==> src/rtl/lcd1602_arbiter.sv <==
// lcd1602_arbiter
// Write-only bus controller and two-port round-robin arbiter for an
// HD44780-compatible 16x2 character LCD. One command/data byte is latched
// per grant, then driven through a full write cycle: setup, E pulse, hold,
// and an execution wait sized by the command. Completion is acked to the
// winning requester.
//
// Optional feature macro: LCD_INIT_EN
//   Defined   : after reset a power-up delay runs, then the init sequence
//               0x38, 0x0C, 0x06, 0x01 is written before ready rises.
//   Undefined : ready rises on the first clock edge after reset release.
//
// Ports
//   clk      system clock
//   reset    asynchronous, active-low reset
//   req      per-requester transfer request (bit i = requester i)
//   req_rs   per-requester RS (0 = command, 1 = data)
//   req_dat  per-requester byte, requester i in [8i+7:8i]
//   ack      one-cycle completion pulse, bit per requester
//   ready    init complete, requests accepted
//   busy     high whenever the engine is not idle
//   lcd_rs   LCD register select
//   lcd_rw   LCD read/write, always 0
//   lcd_en   LCD enable strobe
//   lcd_dat  LCD data bus
//
// Handshake: a requester raises req[i] with stable req_rs/req_dat and holds
// them until it sees ack[i]; it drops req[i] on the following cycle. A
// request still high in an idle cycle starts a new transfer.
module lcd1602_arbiter #(
    parameter int SETUP_CYCLES = 4,
    parameter int EN_CYCLES    = 12,
    parameter int HOLD_CYCLES  = 4,
    parameter int CMD_WAIT     = 2000,
    parameter int CLEAR_WAIT   = 82000,
    parameter int POWERUP_WAIT = 750000,
    parameter int CNT_W        = 20
) (
    input  logic        clk,
    input  logic        reset,
    input  logic [1:0]  req,
    input  logic [1:0]  req_rs,
    input  logic [15:0] req_dat,
    output logic [1:0]  ack,
    output logic        ready,
    output logic        busy,
    output logic        lcd_rs,
    output logic        lcd_rw,
    output logic        lcd_en,
    output logic [7:0]  lcd_dat
);

    localparam logic [2:0] S_IDLE  = 3'd0;
    localparam logic [2:0] S_SETUP = 3'd1;
    localparam logic [2:0] S_PULSE = 3'd2;
    localparam logic [2:0] S_HOLD  = 3'd3;
    localparam logic [2:0] S_WAIT  = 3'd4;
`ifdef LCD_INIT_EN
    localparam logic [2:0] S_PWRUP = 3'd5;
    localparam logic [2:0] S_INIT  = 3'd6;
`endif

    // Timer is loaded with N-1 on state entry and the state ends when it hits 0.
    localparam logic [CNT_W-1:0] SETUP_LOAD = CNT_W'(SETUP_CYCLES - 1);
    localparam logic [CNT_W-1:0] EN_LOAD    = CNT_W'(EN_CYCLES - 1);
    localparam logic [CNT_W-1:0] HOLD_LOAD  = CNT_W'(HOLD_CYCLES - 1);
    localparam logic [CNT_W-1:0] CMD_LOAD   = CNT_W'(CMD_WAIT - 1);
    localparam logic [CNT_W-1:0] CLEAR_LOAD = CNT_W'(CLEAR_WAIT - 1);
`ifdef LCD_INIT_EN
    localparam logic [CNT_W-1:0] PWRUP_LOAD = CNT_W'(POWERUP_WAIT - 1);
`endif

    localparam int MAX_A   = (SETUP_CYCLES > EN_CYCLES) ? SETUP_CYCLES : EN_CYCLES;
    localparam int MAX_B   = (HOLD_CYCLES > CMD_WAIT) ? HOLD_CYCLES : CMD_WAIT;
    localparam int MAX_C   = (CLEAR_WAIT > POWERUP_WAIT) ? CLEAR_WAIT : POWERUP_WAIT;
    localparam int MAX_AB  = (MAX_A > MAX_B) ? MAX_A : MAX_B;
    localparam int MAX_CYC = (MAX_AB > MAX_C) ? MAX_AB : MAX_C;
    localparam longint TIMER_SPAN = longint'(1) << CNT_W;

    if (longint'(MAX_CYC) > TIMER_SPAN) begin : g_bad_cnt_w
        $error("CNT_W too narrow for the largest cycle parameter");
    end

    logic [2:0]       state;
    logic [CNT_W-1:0] timer;
    logic             rr_pref;   // port favoured on the next tie
    logic             owner;     // port being served
    logic             ready_q;
    logic             rs_q;
    logic [7:0]       dat_q;
    logic             user_xfer; // current transfer belongs to a requester

`ifdef LCD_INIT_EN
    logic       user_q;
    logic [1:0] init_idx;
    logic [7:0] init_cmd;

    always_comb begin
        init_cmd = 8'h38;
        case (init_idx)
            2'd0:    init_cmd = 8'h38;
            2'd1:    init_cmd = 8'h0C;
            2'd2:    init_cmd = 8'h06;
            default: init_cmd = 8'h01;
        endcase
    end

    assign user_xfer = user_q;
`else
    assign user_xfer = 1'b1;
`endif

    logic             timer_zero;
    logic             any_req;
    logic             gnt;
    logic             is_clear;
    logic [CNT_W-1:0] wait_load;

    assign timer_zero = (timer == '0);
    assign any_req    = ready_q && (req != 2'b00);
    // On a tie the favoured port wins; otherwise the single requester wins.
    assign gnt        = (req == 2'b11) ? rr_pref : req[1];
    // Clear display / return home need the long execution time.
    assign is_clear   = !rs_q && (dat_q == 8'h01 || dat_q == 8'h02 || dat_q == 8'h03);
    assign wait_load  = is_clear ? CLEAR_LOAD : CMD_LOAD;

    assign busy    = (state != S_IDLE);
    assign lcd_en  = (state == S_PULSE);
    assign lcd_rw  = 1'b0;
    assign lcd_rs  = rs_q;
    assign lcd_dat = dat_q;
    assign ready   = ready_q;
    assign ack     = (state == S_WAIT && timer_zero && user_xfer)
                   ? (owner ? 2'b10 : 2'b01) : 2'b00;

    always_ff @(posedge clk or negedge reset) begin
        if (!reset) begin
            state   <= S_IDLE;
            timer   <= '0;
            rr_pref <= 1'b0;
            owner   <= 1'b0;
            ready_q <= 1'b0;
            rs_q    <= 1'b0;
            dat_q   <= 8'h00;
`ifdef LCD_INIT_EN
            user_q   <= 1'b0;
            init_idx <= 2'd0;
`endif
        end else begin
            case (state)
                S_IDLE: begin
`ifdef LCD_INIT_EN
                    // ready is only low in idle straight after reset.
                    if (!ready_q) begin
                        state <= S_PWRUP;
                        timer <= PWRUP_LOAD;
                    end
`else
                    ready_q <= 1'b1;
`endif
                    if (any_req) begin
                        owner   <= gnt;
                        rr_pref <= ~gnt;
                        rs_q    <= gnt ? req_rs[1] : req_rs[0];
                        dat_q   <= gnt ? req_dat[15:8] : req_dat[7:0];
                        state   <= S_SETUP;
                        timer   <= SETUP_LOAD;
`ifdef LCD_INIT_EN
                        user_q  <= 1'b1;
`endif
                    end
                end
                S_SETUP: begin
                    if (timer_zero) begin
                        state <= S_PULSE;
                        timer <= EN_LOAD;
                    end else begin
                        timer <= timer - 1'b1;
                    end
                end
                S_PULSE: begin
                    if (timer_zero) begin
                        state <= S_HOLD;
                        timer <= HOLD_LOAD;
                    end else begin
                        timer <= timer - 1'b1;
                    end
                end
                S_HOLD: begin
                    if (timer_zero) begin
                        state <= S_WAIT;
                        timer <= wait_load;
                    end else begin
                        timer <= timer - 1'b1;
                    end
                end
                S_WAIT: begin
                    if (timer_zero) begin
`ifdef LCD_INIT_EN
                        if (!user_q) begin
                            if (init_idx == 2'd3) begin
                                state   <= S_IDLE;
                                ready_q <= 1'b1;
                            end else begin
                                state    <= S_INIT;
                                init_idx <= init_idx + 2'd1;
                            end
                        end else begin
                            state <= S_IDLE;
                        end
`else
                        state <= S_IDLE;
`endif
                    end else begin
                        timer <= timer - 1'b1;
                    end
                end
`ifdef LCD_INIT_EN
                S_PWRUP: begin
                    if (timer_zero) begin
                        state <= S_INIT;
                    end else begin
                        timer <= timer - 1'b1;
                    end
                end
                S_INIT: begin
                    rs_q   <= 1'b0;
                    dat_q  <= init_cmd;
                    user_q <= 1'b0;
                    state  <= S_SETUP;
                    timer  <= SETUP_LOAD;
                end
`endif
                default: state <= S_IDLE;
            endcase
        end
    end

endmodule

==> config.mk <==
export PLATFORM = asap7
export DESIGN_NAME = lcd1602_arbiter
export DESIGN_NICKNAME = d
export VERILOG_FILES = /design/src/rtl/lcd1602_arbiter.sv
export SDC_FILE = /design/constraint.sdc
export NUM_CORES = 1
export LEC_CHECK = 0
export ABC_AREA = 1
export BUFFER_PORTS_ARGS = -buffer_cell BUFx2_ASAP7_75t_R
export CELL_PAD_IN_SITES_DETAIL_PLACEMENT = 1
export CELL_PAD_IN_SITES_GLOBAL_PLACEMENT = 2
export CORE_MARGIN = 0.5
export CORE_UTILIZATION = 38
export CORNER = BC
export DETAILED_ROUTE_END_ITERATION = 16
export HOLD_SLACK_MARGIN = 15.0
export PLACE_DENSITY_LB_ADDON = 0.15
export SLEW_MARGIN = 20
export SYNTH_ARGS = -nofsm -noshare
export SYNTH_HDL_FRONTEND = slang
export SYNTH_SLANG_ARGS = --single-unit
==> constraint.sdc <==
# times in ps, capacitances in fF
create_clock -name clk -period 260 [get_ports clk]
set_input_delay 26 -clock clk [delete_from_list [all_inputs] [get_ports clk]]
set_output_delay 26 -clock clk [all_outputs]
set_load 3 [all_outputs]
Word level (Yosys, flattened, before mapping)
Cells that the tools add are included.
{"block": "totals", "regBits": 35, "in_bits": 22, "out_inout_bits": 15, "word_cells": 55}
{"block": "classes", "addsub": 1, "eq_ne": 14, "muxes": 18, "bitwise_logic": 1, "reduce_logical": 14}
{"op": "$mux W20", "count": 5}
{"op": "$pmux W20 S5", "count": 1}
{"op": "$logic_not A20 Y1", "count": 1}
{"op": "$sub A20 B1 Y20 const B", "count": 1}
{"op": "$mux W17", "count": 1}
{"op": "$eq A8 B2 Y1 const B", "count": 2}
{"op": "$mux W3", "count": 5}
{"op": "$pmux W3 S5", "count": 1}
{"op": "$ne A2 B2 Y1 const B", "count": 5}
{"op": "$eq A8 B1 Y1 const B", "count": 1}
{"op": "$mux W8", "count": 1}
{"op": "$eq A3 B2 Y1 const B", "count": 2}
{"op": "$reduce_and A5 Y1", "count": 1}
{"op": "$reduce_bool A5 Y1", "count": 1}
{"op": "$mux W2", "count": 2}
{"op": "$eq A3 B1 Y1 const B", "count": 1}
{"op": "$eq A3 B3 Y1 const B", "count": 1}
{"op": "$logic_and A1 B1 Y1", "count": 3}
{"op": "$logic_not A3 Y1", "count": 1}
{"op": "$reduce_and A3 Y1", "count": 1}
{"op": "$reduce_bool A3 Y1", "count": 1}
{"op": "$eq A2 B2 Y1 const B", "count": 1}
{"op": "$logic_or A1 B1 Y1", "count": 2}
{"op": "$mux W1", "count": 2}
{"op": "5 further kinds", "count": 5}

Longest topological paths before layout
Gate-level depths: netlist of the first run.
{"block": "logic_depth", "ltp_word": 7, "ltp_mapped": 10, "ltp_nobuf": 10}

Worst setup path before layout of the first run
Ideal clock, no wire load.
{"block": "synth_timing", "path_kind": "register -> output", "startpoint": "register timer[0]", "endpoint": "output port ack[0]", "arrival_ps": 210.7, "required_time_ps": 234.0, "path_slack_ps": 23.3, "stages_incl_launch_ff": 11, "n_path_buf": 0, "cell_sequence": "DFFASRHQNx1 > NAND2x2 > NOR2x2 > NAND2x2 > NOR2x2 > NAND2x1 > INVx1 > NAND2x1 > INVx1 > NAND2x1 > NOR2x1"}
{"block": "synth_via", "elab_chain_len": 3}
{"item": "start: declaration", "line_no": "85", "source": "logic [CNT_W-1:0] timer;"}
{"item": "start signal: assignment", "line_no": "178", "source": "timer <= timer - 1'b1;"}
{"item": "start signal: assignment", "line_no": "186", "source": "timer <= timer - 1'b1;"}
{"item": "start signal: assignment", "line_no": "192", "source": "timer <= wait_load;"}
{"item": "$logic_not A20 Y1", "line_no": "119", "source": "assign timer_zero = (timer == '0);"}
{"item": "$logic_and A1 B1 Y1", "line_no": "133", "source": "assign ack = (state == S_WAIT && timer_zero && user_xfer)"}
{"item": "$mux W2", "line_no": "134", "source": "? (owner ? 2'b10 : 2'b01) : 2'b00;"}
{"item": "end: declaration", "line_no": "44", "source": "output logic [1:0] ack,"}
Every way passes these cells.

Final worst setup path of the first run
{"block": "layout_timing", "startpoint": "register timer[6]", "endpoint": "output port ack[1]"}
The elaborated chain is that of the path after synthesis.

==> results by group, run 1 <==
Status
  – Status: complete, no violations

Layout
  – Layout Cells excl Fill: 437
  – Layout Nets: 390
  – N_diodes: 0
  – Fill cells: 651
  – Area growth syn-to-layout: 25.5%
  – Share of layout cells above drive strength 1: 31.9%
  – Final Util: 48.3%

Synthesis
  – Synth Area per Inst: 0.129 µm²
  – Post-synth design cell area: 34.4 µm²
  – Area leader, netlist: DFFASRHQNx1
  – Synth Register Bits: 35
  – Async S/R FF share, synth: 100%
  – Post-synth top area share: 38.6%
  – Register area share after synthesis: 38.6%
  – Area contributors post-synth: DFFASRHQNx1 39%, NAND2x1 10%, OAI21x1 8.1%, AO21x1 6.6%, NOR2x1 5.9%
  – Dominant cell by count in the synthesized netlist: NAND2x1
  – Yosys warns: 1
  – Synth Flop Type: DFFASRHQNx1
  – Unique masters post-synth: 25
  – Post-synth top cells: 41 x NAND2x1, 39 x INVx1, 35 x DFFASRHQNx1, 26 x AO21x1, 24 x OAI21x1
  – Syn Inst Count: 266

Worst setup path
  – Critical-path cell list: NAND2x1 > NOR2x1 > NAND2x2 > NOR2x2 > NAND2x2 > INVx2 > NAND2x1 > INVx2 > NAND2x2 > NOR2x1 > BUFx3
  – Slowest cell on crit path: DFFASRHQNx1
  – CP Class: reg -> out
  – R2R Setup Slk: 20 ps
  – Top cell by count, worst path: NAND2x2
  – R2R depth: 8
  – Required @ worst endpoint: 234 ps
  – RR Startpoint: state[2]$_DFFE_PN0P_
  – CP endpoint kind: output port
  – Worst Path Arrival: 224 ps
  – CP max FO: 4
  – Reg-to-reg endpoint: timer[18]$_DFFE_PN0P_
  – Startpoint types: register
  – Critical Path Max Stage Delay: 54 ps

Clock tree
  – Max clock buf depth: 2
  – Worst-Skew Late Latency: 38 ps
  – Worst-path clk slew: 25 ps
  – CTS tree: built
  – CTS Root Cell: BUFx2
  – TritonCTS Sinks: 35
  – CTS buffer count: 5
  – H-Tree Depth: 2

Floorplan
  – Row count: 35
  – Chip height: 10.5 µm
  – Die Wd: 10.5 µm
  – Core Region: 89.3 µm²
  – Die area: 110 µm²
  – Ports: 37
  – Initial Utilization: 38.5%

Route
  – DRT antenna net count: 0
  – Initial DRC Count: 30
  – Drt wl/cell: 1.49 µm
  – Vias: 2,440
  – DR pass1 iterations: 2
  – DRT Wirelength: 651 µm
  – Drc violations: 0
  – Vias per cell: 5.58

Global route
  – Total track usage: 7.74%
  – Vias in the first global route: 2,546
  – First-pass GRT wire length: 1.12 mm
  – Gr ovfl total: 0
  – Largest net degree at the start of global routing: 36

Place
  – Port bufs: 35
  – HPWL after DPL: 499 µm
  – Placer Congestion: 0.511
  – DP Cell Count: 408

STA
  – Peak Freq: 4000 MHz
  – Final hold vios: 0
  – Final setup violation count: 0
  – Fin crit period: 250 ps
  – Final worst path period share: 96.2%
  – Max transition margin: 63.1%
  – Final hold slack: 17.3 ps
  – Fin Clk Skew: 4.26 ps
  – Slew @ Worst Pin: 118 ps
  – Slew Limit Fails: 0
  – Setup_tns: 0 ps

Pwr
  – Peak supply drop: 6.28 mV
  – Total Power: 1.27 mW
  – Power Dens Cells: 29,500 nW/µm²
  – Pleak: 23.1 nW

Run
  – MaxCap Viol Count: 0

Min path
  – Hold WC Path Type: in -> async
-- worst max-delay path, delay by kind of cell, from the launching register on --
kind | cells | cell delay (ps)
buffers and inverters | 3 | 34
DFF | 1 | 54
and+or+nand+nor | 8 | 95
-- cells in the final DEF, fill, tap and decap left out --
cell type | netlist | layout
BUFx2 | 5 | 49
NAND2x1 | 41 | 39
INVx1 | 39 | 37
DFFASRHQNx1 | 35 | 35
TIEHIx1 | 1 | 35
AO21x1 | 26 | 26
BUFx3 | 0 | 25
OAI21x1 | 24 | 24
NOR2x1 | 23 | 23
OA21x2 | 11 | 11
AOI21x1 | 10 | 10
AND2x2 | 9 | 9
AND3x1 | 7 | 7
NAND2x2 | 5 | 7
NAND3x1 | 7 | 7
OR2x2 | 6 | 6
NOR2x2 | 4 | 4
XOR2x2 | 3 | 3
INVx2 | 0 | 2
NOR3x1 | 2 | 2
AND5x1 | 1 | 1
AND4x1 | 1 | 1
OR3x1 | 1 | 1
INVx4 | 1 | 1
OAI22x1 | 1 | 1
TIELOx1 | 1 | 1
-- kinds of logic after synthesis --
kind of cell	count (synthesis)	share of synthesized area [%]
DFF	35	38.6
other	2	0.254
and+or+nand+nor	107	30.8
AOI/OAI and AO/OA	72	21.8
xor gates and xnor gates	3	1.40
buffers and inverters	47	7.12
-- worst max-delay path by stage --
stage	startpoint	endpoint	slack [ps]	depth (start not counted)
5_1_grt	timer[6]$_DFFE_PN0P_	ack[1]	-0.4	11
6_report	timer[6]$_DFFE_PN0P_	ack[1]	10	11
3_5_place_dp	timer[0]$_DFFE_PN0P_	ack[1]	12	11
2_1_floorplan	timer[0]$_DFFE_PN0P_	ack[0]	23	10
3_3_place_gp	timer[0]$_DFFE_PN0P_	ack[1]	15	11
4_1_cts	timer[0]$_DFFE_PN0P_	ack[1]	1	11
-- registers in the layout, summed over array words and instances (netlist names) --
| name | cells |
|---|---|
| rr_pref | 1 |
| lcd_rs | 1 |
| timer | 20 |
| owner | 1 |
| ready | 1 |
| lcd_dat | 8 |
| state | 3 |
-- layer usage --
| metal | up-vias | GRT usage [%] | routed length, µm |
|---|---|---|---|
| M1 | 1009 | - | - |
| M2 | 1336 | 16.4 | 264 |
| M3 | 78 | 16.9 | 342 |
| M4 | 17 | 2.43 | 32 |
| M5 | 0 | 1.64 | 11 |
| M6 | 0 | 0 | 0 |
| M7 | - | 0 | 0 |
-- final cells by class --
type                       instances  area, µm²  share of cell area (%)
tap                               70       2.04                    4.73
timing repair buffer              68       5.32                    12.3
sequential                        35       13.3                    30.7
tie                               36       1.57                    3.65
clock buffer                       6      0.437                    1.01
multi-input combinational        182       18.7                    43.3
inverter                          40       1.82                    4.22
-- power breakdown --
part | internal (mW) | total [mW] | switching, mW
clock network | 0.0310 | 0.0955 | 0.0645
registers | 0.277 | 0.339 | 0.0616
logic | 0.341 | 0.840 | 0.499
total | 0.650 | 1.27 | 0.625
-- stage by stage --
stage,setup WS (ps),instance area (µm²)
detailed placement,11.7,40.7
floorplan,23.3,35.9
finish,9.77,43.2
global route,-0.350,43.2
CTS,1.05,42.6
global placement,15.1,40.7
-- repair_timing --
item                                    CTS  global route
hold buffers                             10             0
endpoints found under the hold margin    44             0
endpoints found under the setup margin    2             2
pin swaps                                 5             4
resized for setup                         3             3
setup buffers                             8             5
Power figures use the tool's default switching activity.
==> inputs of run 2 (changes only) <==
--- a/config.mk
+++ b/config.mk
@@ -19,3 +19,4 @@
 export SYNTH_ARGS = -nofsm -noshare
 export SYNTH_HDL_FRONTEND = slang
 export SYNTH_SLANG_ARGS = --single-unit
+export TNS_END_PERCENT = 1
==> constraint.sdc (replaced) <==
# times in ps, capacitances in fF
create_clock -name clk -period 260 [get_ports clk]
set_input_delay 78 -clock clk [delete_from_list [all_inputs] [get_ports clk]]
set_output_delay 78 -clock clk [all_outputs]
set_load 3 [all_outputs]
==> results by group, run 2 (synthesis gave the netlist of run 1 again) <==
Layout
  – Layout Nets: 381
  – Design Area, Final: 42.6 µm²
  – Register Area: 13.3 µm²
  – N_diodes: 0
  – Area of the multi-input gates: 18.7 µm²
  – Fill cells: 674
  – Final Util: 47.7%
  – Largest Register: timer
  – Share of layout cells above drive strength 1: 30.2%
  – Commonest non-fill, non-tap cells in the layout: 39 x NAND2x1, 39 x BUFx2, 37 x INVx1
  – Max reg flops: 20
  – Layout Cells excl Fill: 428
  – Area growth syn-to-layout: 23.8%

Clock tree
  – CTS Root Cell: BUFx2
  – Max clock buf depth: 2
  – Worst-path clk slew: 25 ps
  – TritonCTS Sinks: 35
  – CTS tree: built
  – Worst-Skew Late Latency: 39 ps
  – CTS buffer count: 5
  – H-Tree Depth: 2

Route
  – Drt wl/cell: 1.47 µm
  – DR pass1 iterations: 2
  – DRT antenna net count: 0
  – Vias per cell: 5.67
  – Drc violations: 0
  – Initial DRC Count: 18
  – DRT Wirelength: 629 µm
  – Vias: 2,427

Run
  – MaxCap Viol Count: 0

Place
  – Placer Congestion: 0.547
  – Dpl cell area: 41.9 µm²
  – DP Cell Count: 420
  – HPWL after DPL: 505 µm
  – Port bufs: 35

Pwr
  – Power Dens Cells: 29,800 nW/µm²
  – Peak supply drop: 6.64 mV
  – Pleak: 22.9 nW

Global route
  – Largest net degree at the start of global routing: 36
  – First-pass GRT wire length: 1.07 mm
  – Total track usage: 7.55%
  – Vias in the first global route: 2,426
  – Gr ovfl total: 0

Worst setup path
  – R2R depth: 8
  – CP Class: reg -> out
  – Crit path to: ack[0]
  – CP max FO: 2
  – CP endpoint kind: output port
  – Crit path from: timer[1]$_DFFE_PN0P_
  – Worst Path Arrival: 215 ps
  – Reg-to-reg endpoint: timer[18]$_DFFE_PN0P_
  – R2R Setup Slk: 31 ps
  – Startpoint types: register
  – RR Startpoint: state[1]$_DFFE_PN0P_
  – Required @ worst endpoint: 182 ps

STA
  – Fin crit period: 293 ps
  – RSZ-0062 raised after global routing: true
  – Setup_tns: -64.9 ps
  – Slew @ Worst Pin: 122 ps
  – Final worst path period share: 113%
  – Peak Freq: 3420 MHz
  – Final hold slack: 39.6 ps
  – Slew Limit Fails: 0
  – Final hold vios: 0
  – Max transition margin: 61.8%
  – Final setup violation count: 2
  – Fin Clk Skew: 4.70 ps
  – Setup WS post-layout: -32.6 ps

Min path
  – Hold WC Path Type: reg -> reg

Status
  – Status: complete, but fails checks
  – Failing checks: negative setup slack

Floorplan
  – Initial Utilization: 38.5%
  – Row count: 35
  – Ports: 37
  – Core Region: 89.3 µm²
  – Die area: 110 µm²
  – Die Wd: 10.5 µm
  – Chip height: 10.5 µm
run 2: cell count changes in the layout (fill, tap and decap cells not counted):
cell	delta
BUFx6f	+1
BUFx2	-10
run 2: cell type report:
cell class,instances,share of cell area [%]
multi-input cells,182,43.9
inverters,40,4.28
well taps,70,4.79
repair buffers,59,11.1
tie cells,36,3.70
clock buffers,6,1.03
flip-flops and latches,35,31.2
run 2: per-stage QoR:
| stage | power [mW] | setup WS [ps] |
|---|---|---|
| 6_report | 1.27 | -32.6 |
| 3_3_place_gp | 1.18 | -0.365 |
| 5_1_grt | 1.33 | -44.5 |
| 4_1_cts | 1.28 | -36.9 |
| 3_5_place_dp | 1.18 | -1.08 |
| 2_1_floorplan | 1.02 | -18.8 |
run 2: critical path, cell delays in order, from the launching register on:
cell         delay, ps
DFFASRHQNx1         51
NAND2x2             16
NOR2x2              11
NAND2x2             12
NOR2x2              11
NAND2x2             10
INVx2                8
NAND2x1              9
INVx2                9
NAND2x2             10
NOR2x1               9
BUFx3               16
run 2: routing by layer:
layer	track usage, %	wire length (µm)
M7	0	0
M6	0	0
M5	1.79	13
M4	2.06	29
M3	16.2	332
M2	16.6	254
run 2: worst min path at each step:
stage,endpoint,depth (start not counted),from
detailed placement,rr_pref$_DFFE_PN0P_,1,rr_pref$_DFFE_PN0P_
global route,rr_pref$_DFFE_PN0P_,1,rr_pref$_DFFE_PN0P_
finish,rr_pref$_DFFE_PN0P_,1,rr_pref$_DFFE_PN0P_
floorplan,rr_pref$_DFFE_PN0P_,1,rr_pref$_DFFE_PN0P_
global placement,rr_pref$_DFFE_PN0P_,1,rr_pref$_DFFE_PN0P_
CTS,rr_pref$_DFFE_PN0P_,1,rr_pref$_DFFE_PN0P_
run 2: power breakdown:
part | switching [mW] | total, mW | internal [mW]
sequential | 0.0575 | 0.335 | 0.277
clock | 0.0644 | 0.0954 | 0.0310
combinational | 0.499 | 0.838 | 0.339
run 2: repair_timing:
| action | in CTS | in global routing |
|---|---|---|
| setup buffers | 1 | 1 |
| pin swaps | 5 | 2 |
| setup endpoints to repair | 2 | 2 |
| hold buffers | 0 | 0 |
| resized for setup | 4 | 0 |
==> inputs of run 3 (changes only) <==
--- a/config.mk
+++ b/config.mk
@@ -15,6 +15,7 @@
 export DETAILED_ROUTE_END_ITERATION = 16
 export HOLD_SLACK_MARGIN = 15.0
 export PLACE_DENSITY_LB_ADDON = 0.15
+export SKIP_CTS_REPAIR_TIMING = 1
 export SLEW_MARGIN = 20
 export SYNTH_ARGS = -nofsm -noshare
 export SYNTH_HDL_FRONTEND = slang
==> results by group, run 3 (synthesis gave the netlist of run 1 again) <==
Status
  – Status: complete, but fails checks
  – Failing checks: negative setup slack

STA
  – Setup WS post-layout: -36.3 ps
  – Final setup violation count: 2
  – Max transition margin: 61.8%
  – Final hold slack: 39.5 ps
  – Final worst path period share: 114%
  – Fin Clk Skew: 4.75 ps
  – Final hold vios: 0
  – Fin crit period: 296 ps
  – Slew @ Worst Pin: 122 ps
  – RSZ-0062 raised after global routing: true
  – Slew Limit Fails: 0
  – Peak Freq: 3370 MHz

Clock tree
  – Worst-path clk slew: 25 ps
  – H-Tree Depth: 2
  – CTS buffer count: 5
  – CTS tree: built
  – CTS Root Cell: BUFx2
  – Max clock buf depth: 2
  – TritonCTS Sinks: 35
  – Worst-Skew Late Latency: 39 ps

Global route
  – Largest net degree at the start of global routing: 36
  – Gr ovfl total: 0
  – Total track usage: 7.55%
  – First-pass GRT wire length: 1.07 mm
  – Vias in the first global route: 2,419

Run
  – MaxCap Viol Count: 0

Pwr
  – Pleak: 22.8 nW
  – Power Dens Cells: 29,800 nW/µm²
  – Peak supply drop: 6.64 mV

Worst setup path
  – CP max FO: 2
  – Startpoint types: register
  – Required @ worst endpoint: 182 ps
  – R2R Setup Slk: 30 ps
  – CP endpoint kind: output port
  – Worst Path Arrival: 218 ps
  – CP Class: reg -> out

Route
  – Initial DRC Count: 18
  – Drc violations: 0
  – DR pass1 iterations: 2
  – Drt wl/cell: 1.47 µm
  – DRT antenna net count: 0
  – Vias: 2,411
  – Vias per cell: 5.63
  – DRT Wirelength: 631 µm

Place
  – HPWL after DPL: 505 µm
  – Port bufs: 35
  – Dpl ws: -1.08 ps
  – Placer Congestion: 0.547

Layout
  – Register Area: 13.3 µm²
  – N_diodes: 0
  – Fill cells: 672
  – Area of the multi-input gates: 18.7 µm²
  – Commonest non-fill, non-tap cells in the layout: 39 x NAND2x1, 39 x BUFx2, 37 x INVx1
  – Largest Register: timer
  – Share of layout cells above drive strength 1: 30.2%
  – Area growth syn-to-layout: 23.8%
  – Max reg flops: 20
  – Layout Nets: 381

Floorplan
  – Core Region: 89.3 µm²
  – Die area: 110 µm²
  – Initial Utilization: 38.5%
  – Ports: 37
  – Chip height: 10.5 µm
  – Row count: 35
  – Die Wd: 10.5 µm

Min path
  – Hold WC Path Type: reg -> reg
## run 3: cell counts in the layout (fill, tap and decap cells not counted)
Identical to the previous run, type by type.
## run 3: final timing paths
kind                                       from                     to  cells after the start
setup / recovery           timer[0]$_DFFE_PN0P_                 ack[0]                     11
hold / removal              rr_pref$_DFFE_PN0P_    rr_pref$_DFFE_PN0P_                      1
setup reg to reg           state[0]$_DFFE_PN0P_  timer[18]$_DFFE_PN0P_                      8
hold reg to reg             rr_pref$_DFFE_PN0P_    rr_pref$_DFFE_PN0P_                      1
max in group asynchronous                 reset      ready$_DFFE_PN0P_                      1
min in group asynchronous                 reset   timer[5]$_DFFE_PN0P_                      1
## run 3: power breakdown
| group | switching, mW | internal (mW) | total, mW | leakage [nW] |
|---|---|---|---|---|
| combinational | 0.499 | 0.339 | 0.839 | 18.7 |
| clock | 0.0644 | 0.0310 | 0.0954 | 0.261 |
| sequential | 0.0576 | 0.277 | 0.335 | 3.88 |
## run 3: worst max-delay path, stage by stage, from the launching register on
cell,delay (ps)
DFFASRHQNx1,52
NAND2x2,17
NOR2x2,11
NAND2x2,13
NOR2x2,11
NAND2x2,10
INVx2,8
NAND2x1,11
INVx2,9
NAND2x2,10
NOR2x1,9
BUFx3,16
## run 3: stage by stage
step           utilization [%]  cell area [µm²]  cells  total power [mW]  TNS (ps)
2_1_floorplan                -             35.9    300              1.02     -36.4
3_3_place_gp              46.9             41.9    420              1.18    -0.365
3_5_place_dp              46.9             41.9    420              1.18     -1.08
4_1_cts                   47.4             42.3    426              1.28     -90.0
5_1_grt                   47.7             42.6    428              1.33     -94.4
6_report                  47.7             42.6    428              1.27     -72.4
## run 3: cell type report
class | instances | share of cell area (%)
tap | 70 | 4.79
clock buffer | 6 | 1.03
sequential | 35 | 31.2
tie | 36 | 3.70
inverter | 40 | 4.28
multi-input combinational | 182 | 43.9
timing repair buffer | 59 | 11.1
## run 3: routing by layer
layer / part of all wire, % / track usage [%] / vias up / wire (µm)
M1: - / - / 991 / -
M2: 41 / 16.6 / 1327 / 256
M3: 53 / 16.1 / 76 / 333
M4: 4.4 / 2.06 / 17 / 28
M5: 2.1 / 1.79 / 0 / 13
M6: 0 / 0 / 0 / 0
M7: 0 / 0 / - / 0
